`src/rtl/tri_result_writer.sv`:
```
// Avalon-MM write master: stores one NDWORDS-word record per request as consecutive
// 16-bit halfword writes at baseaddr + index*NDWORDS*4, low halfword first.
module tri_result_writer #(
    parameter int NDWORDS = 3
) (
    input  logic                    clk,
    input  logic                    reset,
    input  logic [31:0]             baseaddr,
    input  logic [31:0]             index,
    input  logic [32*NDWORDS-1:0]   data,
    input  logic                    write,
    output logic                    iready,
    output logic                    odone,
    output logic                    avm_m0_write,
    output logic [31:0]             avm_m0_address,
    output logic [15:0]             avm_m0_writedata,
    output logic [1:0]              avm_m0_byteenable,
    input  logic                    avm_m0_waitrequest
);

    localparam int NHALF = 2 * NDWORDS;
    localparam int HCW   = $clog2(NHALF) + 1;
    localparam logic [HCW-1:0] LAST_HW = HCW'(NHALF - 1);

    typedef enum logic {
        IDLE,
        WRITE
    } state_t;

    state_t                  state;
    state_t                  state_next;
    logic [32*NDWORDS-1:0]   record_buf;
    logic [HCW-1:0]          hcnt;
    logic [HCW-1:0]          hnext;
    logic [31:0]             addr_reg;
    logic [15:0]             wdata_reg;
    logic [15:0]             next_half;
    logic                    odone_reg;
    logic                    accept;
    logic                    hw_done;
    logic                    last_hw;

    assign accept  = (state == IDLE) && write;
    assign hw_done = (state == WRITE) && !avm_m0_waitrequest;
    assign last_hw = (hcnt == LAST_HW);
    assign hnext   = hcnt + 1'b1;
    // Shifting (rather than part-selecting) keeps the past-the-end case at zero.
    assign next_half = 16'(record_buf >> (16 * hnext));

    always_ff @(posedge clk or posedge reset) begin
        if (reset) begin
            state <= IDLE;
        end else begin
            state <= state_next;
        end
    end

    always_comb begin
        state_next = state;
        case (state)
            IDLE:    if (write) state_next = WRITE;
            WRITE:   if (!avm_m0_waitrequest && last_hw) state_next = IDLE;
            default: state_next = IDLE;
        endcase
    end

    always_ff @(posedge clk or posedge reset) begin
        if (reset) begin
            record_buf <= '0;
            hcnt       <= '0;
            addr_reg   <= '0;
            wdata_reg  <= '0;
            odone_reg  <= 1'b0;
        end else begin
            odone_reg <= 1'b0;
            if (accept) begin
                record_buf <= data;
                addr_reg   <= baseaddr + index * 32'(NDWORDS * 4);
                wdata_reg  <= data[15:0];
                hcnt       <= '0;
            end else if (hw_done) begin
                if (last_hw) begin
                    odone_reg <= 1'b1;
                end else begin
                    hcnt      <= hnext;
                    addr_reg  <= addr_reg + 32'd2;
                    wdata_reg <= next_half;
                end
            end
        end
    end

    assign iready            = (state == IDLE);
    assign odone             = odone_reg;
    assign avm_m0_write      = (state == WRITE);
    assign avm_m0_address    = addr_reg;
    assign avm_m0_writedata  = wdata_reg;
    assign avm_m0_byteenable = 2'b11;

endmodule

```
`config.mk`:
```
export PLATFORM = asap7
export DESIGN_NAME = tri_result_writer
export DESIGN_NICKNAME = d
export VERILOG_FILES = /design/src/rtl/tri_result_writer.sv
export SDC_FILE = /design/constraint.sdc
export NUM_CORES = 1
export LEC_CHECK = 0
export BUFFER_PORTS_ARGS = -buffer_cell BUFx2_ASAP7_75t_R
export CORE_ASPECT_RATIO = 0.9
export CORE_MARGIN = 3
export CORE_UTILIZATION = 45
export CORNER = TC
export CTS_BUF_LIST = BUFx8_ASAP7_75t_R BUFx16f_ASAP7_75t_R
export DETAILED_ROUTE_END_ITERATION = 6
export PLACE_DENSITY = 0.67
export SLEW_MARGIN = 20
export SYNTH_ARGS = -nofsm -noshare
export SYNTH_HDL_FRONTEND = slang
export SYNTH_SLANG_ARGS = --single-unit
export TNS_END_PERCENT = 20
```
`constraint.sdc`:
```
# times in ps, capacitances in fF
create_clock -name clk -period 750 [get_ports clk]
set_input_delay 112.5 -clock clk [delete_from_list [all_inputs] [get_ports clk]]
set_output_delay 112.5 -clock clk [all_outputs]
set_load 1 [all_outputs]
```
==> results of run 1 <==
metrics by stage:
step	worst slack (ps)	hold WS (ps)	instance area, sq um	power, W	util, %
after floorplan	146	67.6	192	0.00117	-
after global placement	98.0	68.7	205	0.00129	50.8
after detailed placement	95.4	69.3	205	0.00130	50.8
after CTS	172	52.6	212	0.00158	52.5
after global routing	149	38.2	213	0.00164	52.7
final	170	42.2	213	0.00157	52.7
report_power, final:
part           leakage [nW]  internal (W)  switching (W)
registers              27.8      0.000401      0.0000876
logic                   114      0.000434       0.000378
clock network          9.98      0.000166       0.000108
total                   152       0.00100       0.000574
per-layer routing:
layer | vias to the layer above | global-route usage (%)
M7 | - | 0
M6 | 0 | 0
M5 | 6 | 4.51
M4 | 183 | 3.82
M3 | 898 | 13.0
M2 | 8172 | 19.4
M1 | 5475 | -
logic make-up after synthesis:
group           after synthesis  synth area share [%]
compound gates              472                  28.9
xor+xnor                     98                  8.54
fa+ha+maj                    27                  1.99
buf+inv                     190                  6.28
flops                       150                  30.7
other cells                   1                0.0236
simple gates                476                  23.5
final cells by class:
cell class / instances / area, sq um / area share (%)
repair buffers: 223 / 17.4 / 8.19
tie cells: 152 / 6.65 / 3.13
flip-flops and latches: 150 / 56.9 / 26.7
multi-input cells: 1073 / 117 / 54.8
clock buffers: 19 / 5.66 / 2.66
well taps: 140 / 4.08 / 1.92
clock inverters: 13 / 0.991 / 0.466
inverters: 98 / 4.37 / 2.06
cell usage in the layout (no fill, tap or decap), types with 24 or more instances in the layout:
master / Yosys / routed
OR2x2: 45 / 45
TIEHIx1: 1 / 152
BUFx2: 77 / 212
NAND2x1: 149 / 149
DFFASRHQNx1: 150 / 150
NOR2x1: 28 / 28
AO21x1: 128 / 128
INVx1: 95 / 95
AND2x2: 55 / 55
OA211x2: 36 / 36
MAJx2: 25 / 25
OAI21x1: 27 / 27
XOR2x2: 43 / 43
AO221x1: 26 / 26
AND3x1: 69 / 69
XNOR2x2: 49 / 49
OR3x1: 62 / 62
AND4x1: 24 / 24
OA21x2: 152 / 152
worst paths after layout:
check | from | end | slack, ps | depth (start not counted)
min in group clk | data[57] | record_buf[57] | 53 | 2
max | index[0] | avm_m0_address[31] | 170 | 17
max reg2reg | hcnt[1] | avm_m0_address[13] | 252 | 11
min | reset | avm_m0_address[30] | 42 | 2
max in group asynchronous | reset | record_buf[80] | 548 | 4
min reg2reg | record_buf[25] | record_buf[25] | 70 | 2
worst max-delay path: stages:
cell and delay (ps):
BUFx2 26, XNOR2x2 43, FAx1 44, FAx1 42
INVx1 25, NOR2x1 15, AO31x2 23, AO21x1 29
AO221x1 33, NAND2x1 21, AO221x1 41, AO221x1 38
AO221x1 37, AO21x1 29, AO21x1 26, XNOR2x1 23
OA21x2 22
==> flow_metrics.env, run 1 <==
export IMPL_status="finished, final reports clean"
export IMPL_grt_max_degree=140
export IMPL_die_x_microns=27.4
export IMPL_m3WireLength_mm=1.98
export IMPL_first_iter_violations=519
export IMPL_synthDistinctLibCells=46
export IMPL_grt_pass1_vias=12800
export IMPL_cts_root_buf="BUFx8"
export IMPL_worstSkewPairLatency_ps=83
export IMPL_top_register="record_buf"
export IMPL_first_pass_iters=4
export IMPL_post_route_min_period_ps=580
export IMPL_n_antenna_cell=0
export IMPL_netlist_area_sq_um=185
export IMPL_yosysTopAreaCell="DFFASRHQNx1"
export IMPL_slew_headroom_pct=40.7
export IMPL_cp_required_ps=803
export IMPL_htree_levels=4
export IMPL_dp_hpwl_mm=3.83
export IMPL_start_kind="primary input"
export IMPL_grt_usage_pct=8.20
export IMPL_io_pin_count=217
export IMPL_postCtsSetupBuffers=0
export IMPL_tightest_slew_ps=190
export IMPL_synth_seq_cells=150
export IMPL_gp_congestion=0.590
export IMPL_pwr_density_cell_nw_per_um2=7410
export IMPL_final_nets=1881
export IMPL_crit_arrival_ps=633
export IMPL_clock_sinks=150
export IMPL_die_area_sq_um=691
export IMPL_grt_pass1_wl_mm=7.27
export IMPL_viasPerCell=7.89
export IMPL_synthesis_instances=1414
export IMPL_instances_no_fill=1868
export IMPL_yosysWarnings=1
export IMPL_dr_wl_m4_microns=621
export IMPL_synth_top_area_share_pct=30.7
export IMPL_routed_wl_mm=4.91
export IMPL_tns_ps=0
export IMPL_hold_buffers=0
export IMPL_final_setup_viol_count=0
export IMPL_cts_tree="done"
export IMPL_seq_area_frac_synth_pct=30.7
export IMPL_largest_reg_flops=96
export IMPL_antenna_left=0
export IMPL_initial_utilization_pct=45.9
export IMPL_drive_gt1_share_pct=40.6
export IMPL_rsz0062_at_grt="false"
export IMPL_drv_cap=0
export IMPL_numCtsBuffers=17
export IMPL_clk_pin_slew_ps=13
export IMPL_die_y_microns=25.2
export IMPL_drc=0
export IMPL_grt_remaining_overflow=0
export IMPL_cts_path_max_buffers=2
export IMPL_synth_area_leaders="DFFASRHQNx1 (31%), OA21x2 (8.4%), NAND2x1 (7.0%), AO21x1 (6.0%), XNOR2x2 (4.2%)"
export IMPL_clock_skew_ps=9.79
export IMPL_async_reset_ff_share_pct=100
export IMPL_fmax_mhz=1730
export IMPL_n_fill_cell=2215
export IMPL_drv_slew=0
export IMPL_max_vdd_ir_drop_mv=3.83
export IMPL_dp_cells=1833
export IMPL_hold_violations=0
export IMPL_min_delay_path_class="primary input to async pin"
export IMPL_crit_type="primary input to register"
export IMPL_areaGrowthSynthToFinish_pct=14.8
export IMPL_post_cts_resize_count=0
export IMPL_drt_m2_wl_mm=1.90
export IMPL_syn_area_per_cell_sq_um=0.131
export IMPL_synth_common_cells="OA21x2 (152), DFFASRHQNx1 (150), NAND2x1 (149)"
export IMPL_via_count=14700
export IMPL_row_count=70
export IMPL_power_leakage_nw=152
export IMPL_finalCritPeriodShare_pct=77.3
export IMPL_critPathMaxFanout=7
export IMPL_io_buffers=212
export IMPL_avgRoutedWirePerCell_microns=2.63
export IMPL_core_area_sq_um=403
export IMPL_critPathCaptureType="register"
export IMPL_synth_most_common_cell="OA21x2"
export IMPL_ys_flop_type="DFFASRHQNx1"
No activity file was read; power rests on OpenSTA's default activity.
==> run 2: changes to the inputs <==
--- a/config.mk
+++ b/config.mk
@@ -12,7 +12,7 @@
 export CORNER = TC
 export CTS_BUF_LIST = BUFx8_ASAP7_75t_R BUFx16f_ASAP7_75t_R
 export DETAILED_ROUTE_END_ITERATION = 6
-export PLACE_DENSITY = 0.67
+export PLACE_DENSITY = 0.69
 export SLEW_MARGIN = 20
 export SYNTH_ARGS = -nofsm -noshare
 export SYNTH_HDL_FRONTEND = slang
==> constraint.sdc (replaced) <==
# times in ps, capacitances in fF
create_clock -name clk -period 470 [get_ports clk]
set_input_delay 70.5 -clock clk [delete_from_list [all_inputs] [get_ports clk]]
set_output_delay 70.5 -clock clk [all_outputs]
set_load 1 [all_outputs]
==> run 2 against run 1 <==
Compared with the run above:
- the run now ends with setup timing unresolved
- critical endpoint is now avm_m0_address[27]
- sequential cell count stayed put
- setup slack worse by 170 ps
- non-clock buffer count is 195 higher
- core utilization is 4.4 points higher
- die area stayed put
- final area is 8.3% higher
- power is 66% higher
- via count is 5.9% higher
- sequential power is 59% higher
- global-route usage is 0.22 points higher
==> flow_metrics.env, run 2 (same netlist as run 1, synthesis figures left out) <==
export IMPL_status="finished with violations"
export IMPL_violations="setup timing"
export IMPL_cts_root_buf="BUFx8"
export IMPL_top_register="record_buf"
export IMPL_dr_wl_m4_microns=619
export IMPL_n_fill_cell=2222
export IMPL_drc=0
export IMPL_clk_pin_slew_ps=14
export IMPL_final_cell_mix="BUFx2 (210), BUFx3 (191), OA21x2 (152), TIEHIx1 (152), DFFASRHQNx1 (150)"
export IMPL_r2r_end="avm_m0_address[31]"
export IMPL_timing_hold_ws_ps=11.0
export IMPL_antenna_left=0
export IMPL_numCtsBuffers=17
export IMPL_min_delay_path_class="primary input to register"
export IMPL_core_area_sq_um=403
export IMPL_cts_path_max_buffers=2
export IMPL_crit_chain="BUFx12f -> BUFx4f -> OA21x2 -> OR2x2 -> FAx1 -> INVx1 -> NOR2x1 -> AO31x2 -> AO31x2 -> AO221x1 -> NAND2x1 -> AO221x1 -> AO221x1 -> AO221x1 -> AO21x2 -> XOR2x2 -> AND2x2 -> AO21x2"
export IMPL_max_vdd_ir_drop_mv=6.78
export IMPL_path_buf_inv=3
export IMPL_cts_tree="done"
export IMPL_start_kind="primary input"
export IMPL_hold_path_depth=2
export IMPL_grt_usage_pct=8.41
export IMPL_via_count=15600
export IMPL_initial_utilization_pct=45.9
export IMPL_clock_skew_ps=9.85
export IMPL_clock_sinks=150
export IMPL_areaGrowthSynthToFinish_pct=24.3
export IMPL_holdCritStartpoint="data[51]"
export IMPL_reg2reg_depth=11
export IMPL_critPathCaptureType="register"
export IMPL_dpl_worst_slack_ps=-100
export IMPL_routed_wl_mm=5.04
export IMPL_worstSkewPairLatency_ps=81
export IMPL_die_x_microns=27.4
export IMPL_first_pass_iters=4
export IMPL_grt_remaining_overflow=0
export IMPL_final_setup_viol_count=2
export IMPL_viasPerCell=7.56
export IMPL_n_antenna_cell=0
export IMPL_avgRoutedWirePerCell_microns=2.44
export IMPL_r2r_setup_slack_ps=4
export IMPL_grt_pass1_vias=13800
export IMPL_hold_buffers=0
export IMPL_crit_type="primary input to register"
export IMPL_dp_cells=2025
export IMPL_rsz0062_at_grt="true"
export IMPL_gp_congestion=0.582
export IMPL_first_iter_violations=410
export IMPL_critPathSlowestCell="AO221x1"
export IMPL_timing_rr_start="avm_m0_address[1]"
export IMPL_post_route_min_period_ps=471
export IMPL_final_nets=2076
export IMPL_io_buffers=212
export IMPL_pwr_density_cell_nw_per_um2=11300
export IMPL_drt_m2_wl_mm=1.89
export IMPL_io_pin_count=217
export IMPL_power_leakage_nw=175
export IMPL_htree_levels=4
export IMPL_grt_max_degree=69
export IMPL_dp_hpwl_mm=4.08
export IMPL_grt_pass1_wl_mm=7.56
export IMPL_cpMostUsedCell="AO221x1"
export IMPL_finalCritPeriodShare_pct=100
export IMPL_cp_required_ps=523
export IMPL_instances_no_fill=2063
export IMPL_fmax_mhz=2120
export IMPL_drive_gt1_share_pct=46.9
export IMPL_finalWorstSetupSlack_ps=-1.42
export IMPL_crit_arrival_ps=524
export IMPL_m3WireLength_mm=2.13
export IMPL_final_common_cell="BUFx2"
export IMPL_cpLargestDelayFamily="compound AO/OA/AOI/OAI gates"
export IMPL_tns_ps=-2.01
export IMPL_max_stage_delay_ps=39
export IMPL_die_y_microns=25.2
export IMPL_drv_cap=0
export IMPL_slew_headroom_pct=41.5
export IMPL_largest_reg_flops=96
export IMPL_critPathMaxFanout=5
export IMPL_hold_violations=0
export IMPL_die_area_sq_um=691
export IMPL_drv_slew=0
export IMPL_row_count=70
export IMPL_hold_end="record_buf[51]"
export IMPL_tightest_slew_ps=187
run 2: changes by cell type in the layout (fill, tap and decap cells not counted), sizes merged:
cell / before / now
INV: 111 / 108
BUF: 242 / 440
run 2: metal layers:
layer  share of wire [%]  global-route usage [%]  vias to the layer above
M1                     -                       -                     5864
M2                    37                    19.2                     8576
M3                    42                    14.5                      971
M4                    12                    3.52                      182
M5                   7.9                    4.34                        6
M6                     0                       0                        0
M7                     0                       0                        -
run 2: cell type report:
| cell class | count | area [sq um] | area share (%) |
|---|---|---|---|
| flip-flops and latches | 150 | 56.9 | 24.7 |
| inverters | 98 | 4.37 | 1.90 |
| clock inverters | 10 | 0.642 | 0.279 |
| multi-input cells | 1073 | 117 | 50.7 |
| tie cells | 152 | 6.65 | 2.89 |
| repair buffers | 418 | 34.7 | 15.1 |
| well taps | 140 | 4.08 | 1.77 |
| clock buffers | 22 | 6.18 | 2.69 |
run 2: metrics by stage:
step                      cell area, sq um  power [W]  utilization, %
after floorplan                        192    0.00186               -
after global placement                 222    0.00215            55.2
after detailed placement               222    0.00217            55.2
after CTS                              230    0.00262            57.0
after global routing                   230    0.00270            57.1
final                                  230    0.00261            57.1
run 2: report_power, final:
part / switching, W / leakage [nW] / internal (W)
combinational: 0.000627 / 136 / 0.000761
clock: 0.000164 / 10.2 / 0.000281
sequential: 0.000137 / 27.8 / 0.000639
run 2: how the worst max path moves through the flow:
stage,start,endpoint,cells past startpoint
floorplan,index[0],avm_m0_address[31],17
global placement,index[0],avm_m0_address[31],17
detailed placement,index[0],avm_m0_address[31],17
CTS,index[0],avm_m0_address[31],17
global route,index[0],avm_m0_address[31],17
finish,index[0],avm_m0_address[27],18
run 2: worst reg2reg max path, stage by stage (launching register included):
cell         delay [ps]
DFFASRHQNx1          66
OR3x1                37
OR4x1                42
OR2x2                28
OR3x1                39
OR5x1                56
OR4x1                50
OR2x2                32
OR3x1                34
XNOR2x2              29
NAND2x1              10
OA21x2               25
run 2: repair_timing:
| action | in CTS | in global routing |
|---|---|---|
| resized for setup | 9 | 4 |
| setup buffers | 4 | 2 |
| pin swaps | 11 | 14 |
| endpoints found under the setup margin | 8 | 10 |
==> run 3: changes to the inputs <==
--- a/config.mk
+++ b/config.mk
@@ -5,14 +5,14 @@
 export SDC_FILE = /design/constraint.sdc
 export NUM_CORES = 1
 export LEC_CHECK = 0
-export BUFFER_PORTS_ARGS = -buffer_cell BUFx2_ASAP7_75t_R
+export ABC_CLOCK_PERIOD_IN_PS = 470
 export CORE_ASPECT_RATIO = 0.9
 export CORE_MARGIN = 3
 export CORE_UTILIZATION = 45
 export CORNER = TC
 export CTS_BUF_LIST = BUFx8_ASAP7_75t_R BUFx16f_ASAP7_75t_R
 export DETAILED_ROUTE_END_ITERATION = 6
-export PLACE_DENSITY = 0.69
+export DONT_BUFFER_PORTS = 1
 export SLEW_MARGIN = 20
 export SYNTH_ARGS = -nofsm -noshare
 export SYNTH_HDL_FRONTEND = slang
==> run 3 against run 2 <==
Compared with the run above:
- the run now ends clean
- via count shrank 5.3%
- final cell count fell by 7.9%
- hold slack lost 6.7 ps
- power fell by 3.4%
- core utilization shrank 3.3 points
- sequential cell count is the same
- count of clock-buffer cells in the layout decreased by 2
- fmax is 2.9% higher
- first-iteration DRC count increased by 5.6%
- final area decreased by 5.7%
- clock skew is 0.59 ps lower
==> flow_metrics.env, run 3 (same netlist as run 1, synthesis figures left out) <==
export IMPL_cts_root_buf="BUFx8"
export IMPL_worstSkewPairLatency_ps=82
export IMPL_grt_max_degree=118
export IMPL_first_pass_iters=4
export IMPL_finalCritPeriodShare_pct=97.5
export IMPL_grt_remaining_overflow=0
export IMPL_htree_levels=4
export IMPL_status="finished, final reports clean"
export IMPL_io_buffers=0
export IMPL_n_antenna_cell=0
export IMPL_cts_path_max_buffers=2
export IMPL_crit_chain="XNOR2x2 -> FAx1 -> FAx1 -> INVx1 -> NOR2x1 -> AO31x2 -> AO21x1 -> AO221x1 -> NAND2x1 -> AO221x1 -> AO221x1 -> AO221x1 -> AO21x1 -> AO21x1 -> XNOR2x1 -> OA21x2"
export IMPL_grt_pass1_vias=13000
export IMPL_core_area_sq_um=403
export IMPL_avgRoutedWirePerCell_microns=2.61
export IMPL_post_cts_resize_count=0
export IMPL_row_count=70
export IMPL_max_vdd_ir_drop_mv=6.30
export IMPL_top_register="record_buf"
export IMPL_final_setup_viol_count=0
export IMPL_final_nets=1914
export IMPL_clock_skew_ps=9.27
export IMPL_p_sw_w=0.000902
export IMPL_antenna_left=0
export IMPL_drv_cap=0
export IMPL_numCtsBuffers=17
export IMPL_die_area_sq_um=691
export IMPL_via_count=14800
export IMPL_largest_reg_flops=96
export IMPL_crit_type="primary input to register"
export IMPL_die_y_microns=25.2
export IMPL_grt_pass1_wl_mm=7.37
export IMPL_first_iter_violations=433
export IMPL_p_seq_share_pct=30.5
export IMPL_final_cell_mix="OA21x2 (152), TIEHIx1 (152), DFFASRHQNx1 (150)"
export IMPL_critPathMaxFanout=7
export IMPL_fmax_mhz=2180
export IMPL_clk_pin_slew_ps=12
export IMPL_switching_share_pct=35.8
export IMPL_cts_tree="done"
export IMPL_gp_congestion=0.582
export IMPL_grt_usage_pct=8.30
export IMPL_drc=0
export IMPL_use_m4_pct=4.80
export IMPL_areaGrowthSynthToFinish_pct=17.3
export IMPL_routed_wl_mm=4.97
export IMPL_max_stage_delay_ps=35
export IMPL_post_route_min_period_ps=458
export IMPL_drive_gt1_share_pct=41.8
export IMPL_cpMostUsedCell="AO221x1"
export IMPL_min_delay_path_class="primary input to register"
export IMPL_slew_headroom_pct=27.7
export IMPL_dp_cells=1762
export IMPL_tightest_slew_ps=231
export IMPL_io_pin_count=217
export IMPL_m3_usage_pct=13.2
export IMPL_busiest_layer="M2"
export IMPL_cp_required_ps=523
export IMPL_drv_slew=0
export IMPL_hold_violations=0
export IMPL_crit_arrival_ps=511
export IMPL_die_x_microns=27.4
export IMPL_clock_sinks=150
export IMPL_final_core_util_pct=53.9
export IMPL_dpl_worst_slack_ps=-71.0
export IMPL_viasPerCell=7.77
export IMPL_instances_no_fill=1901
export IMPL_critPathSlowestCell="FAx1"
export IMPL_clockPowerShare_pct=17.7
export IMPL_start_kind="primary input"
export IMPL_power_frac_comb_pct=51.8
export IMPL_power_leakage_nw=161
export IMPL_finalWorstSetupSlack_ps=11.9
export IMPL_dp_hpwl_mm=3.88
export IMPL_use_m2_pct=19.5
export IMPL_critPathCaptureType="register"
export IMPL_initial_utilization_pct=45.9
export IMPL_rsz0062_at_grt="false"
export IMPL_intPower_w=0.00162
export IMPL_n_fill_cell=2143
export IMPL_pwr_density_cell_nw_per_um2=11600
-- run 3: changes by cell type in the layout (fill, tap and decap cells not counted), moves of 2 or more --
cell,change
BUFx12f,-2
BUFx2,-109
BUFx3,-44
BUFx6f,-8
BUFx8,-2
INVx5,+4
-- run 3: layout make-up --
cell class                 count  area, sq um  area share (%)
clock inverter                12        0.948           0.437
inverter                      98         4.37            2.01
tap                          140         4.08            1.88
timing repair buffer         256         21.7            10.0
clock buffer                  20         5.83            2.69
tie                          152         6.65            3.06
multi-input combinational   1073          117            53.7
sequential                   150         56.9            26.2
-- run 3: what timing repair did --
item                       4_1_cts  5_1_grt
hold endpoints to repair       104        4
setup buffers                    2        4
pin swaps                        1        3
setup endpoints to repair        1        3
hold buffers                    97        4
-- run 3: critical path: cells and delay by family --
kind                     cells  cell delay (ps)
adder cells (fa/ha/maj)      2               67
AND/OR/NAND/NOR              2               35
AO/OA/AOI/OAI                9              258
buffers and inverters        1               23
XOR/XNOR                     2               55
-- run 3: power by group through the flow --
| stage | clock, W | combinational, W | sequential, W |
|---|---|---|---|
| 2_1_floorplan | 0 | 0.00109 | 0.000765 |
| 3_3_place_gp | 0 | 0.00127 | 0.000776 |
| 3_5_place_dp | 0 | 0.00128 | 0.000775 |
| 4_1_cts | 0.000450 | 0.00130 | 0.000770 |
| 5_1_grt | 0.000465 | 0.00137 | 0.000781 |
| 6_report | 0.000446 | 0.00131 | 0.000770 |
-- run 3: routing by layer --
layer / wire length [microns] / vias to the layer above
M7: 0 / -
M6: 0 / 0
M5: 353 / 0
M4: 683 / 167
M3: 1960 / 911
M2: 1970 / 8161
M1: - / 5540
-- run 3: final timing paths --
check,start,to,slack [ps],depth (start not counted)
max in group asynchronous,reset,record_buf[8],299,3
setup reg to reg,avm_m0_address[1],avm_m0_address[31],13,11
hold reg to reg,record_buf[18],record_buf[18],69,2
min in group asynchronous,reset,record_buf[57],11,2
hold / removal,data[2],avm_m0_writedata[2],4,1
setup / recovery,index[1],avm_m0_address[31],12,16
-- run 3: stage by stage --
step,area [sq um],total power (W),setup TNS (ps),hold slack (ps)
6_report,217,0.00252,0,4.38
5_1_grt,217,0.00261,0,0.0896
4_1_cts,216,0.00252,0,0.109
3_5_place_dp,202,0.00206,-626,69.0
3_3_place_gp,202,0.00205,-565,69.2
2_1_floorplan,192,0.00186,-512,67.6
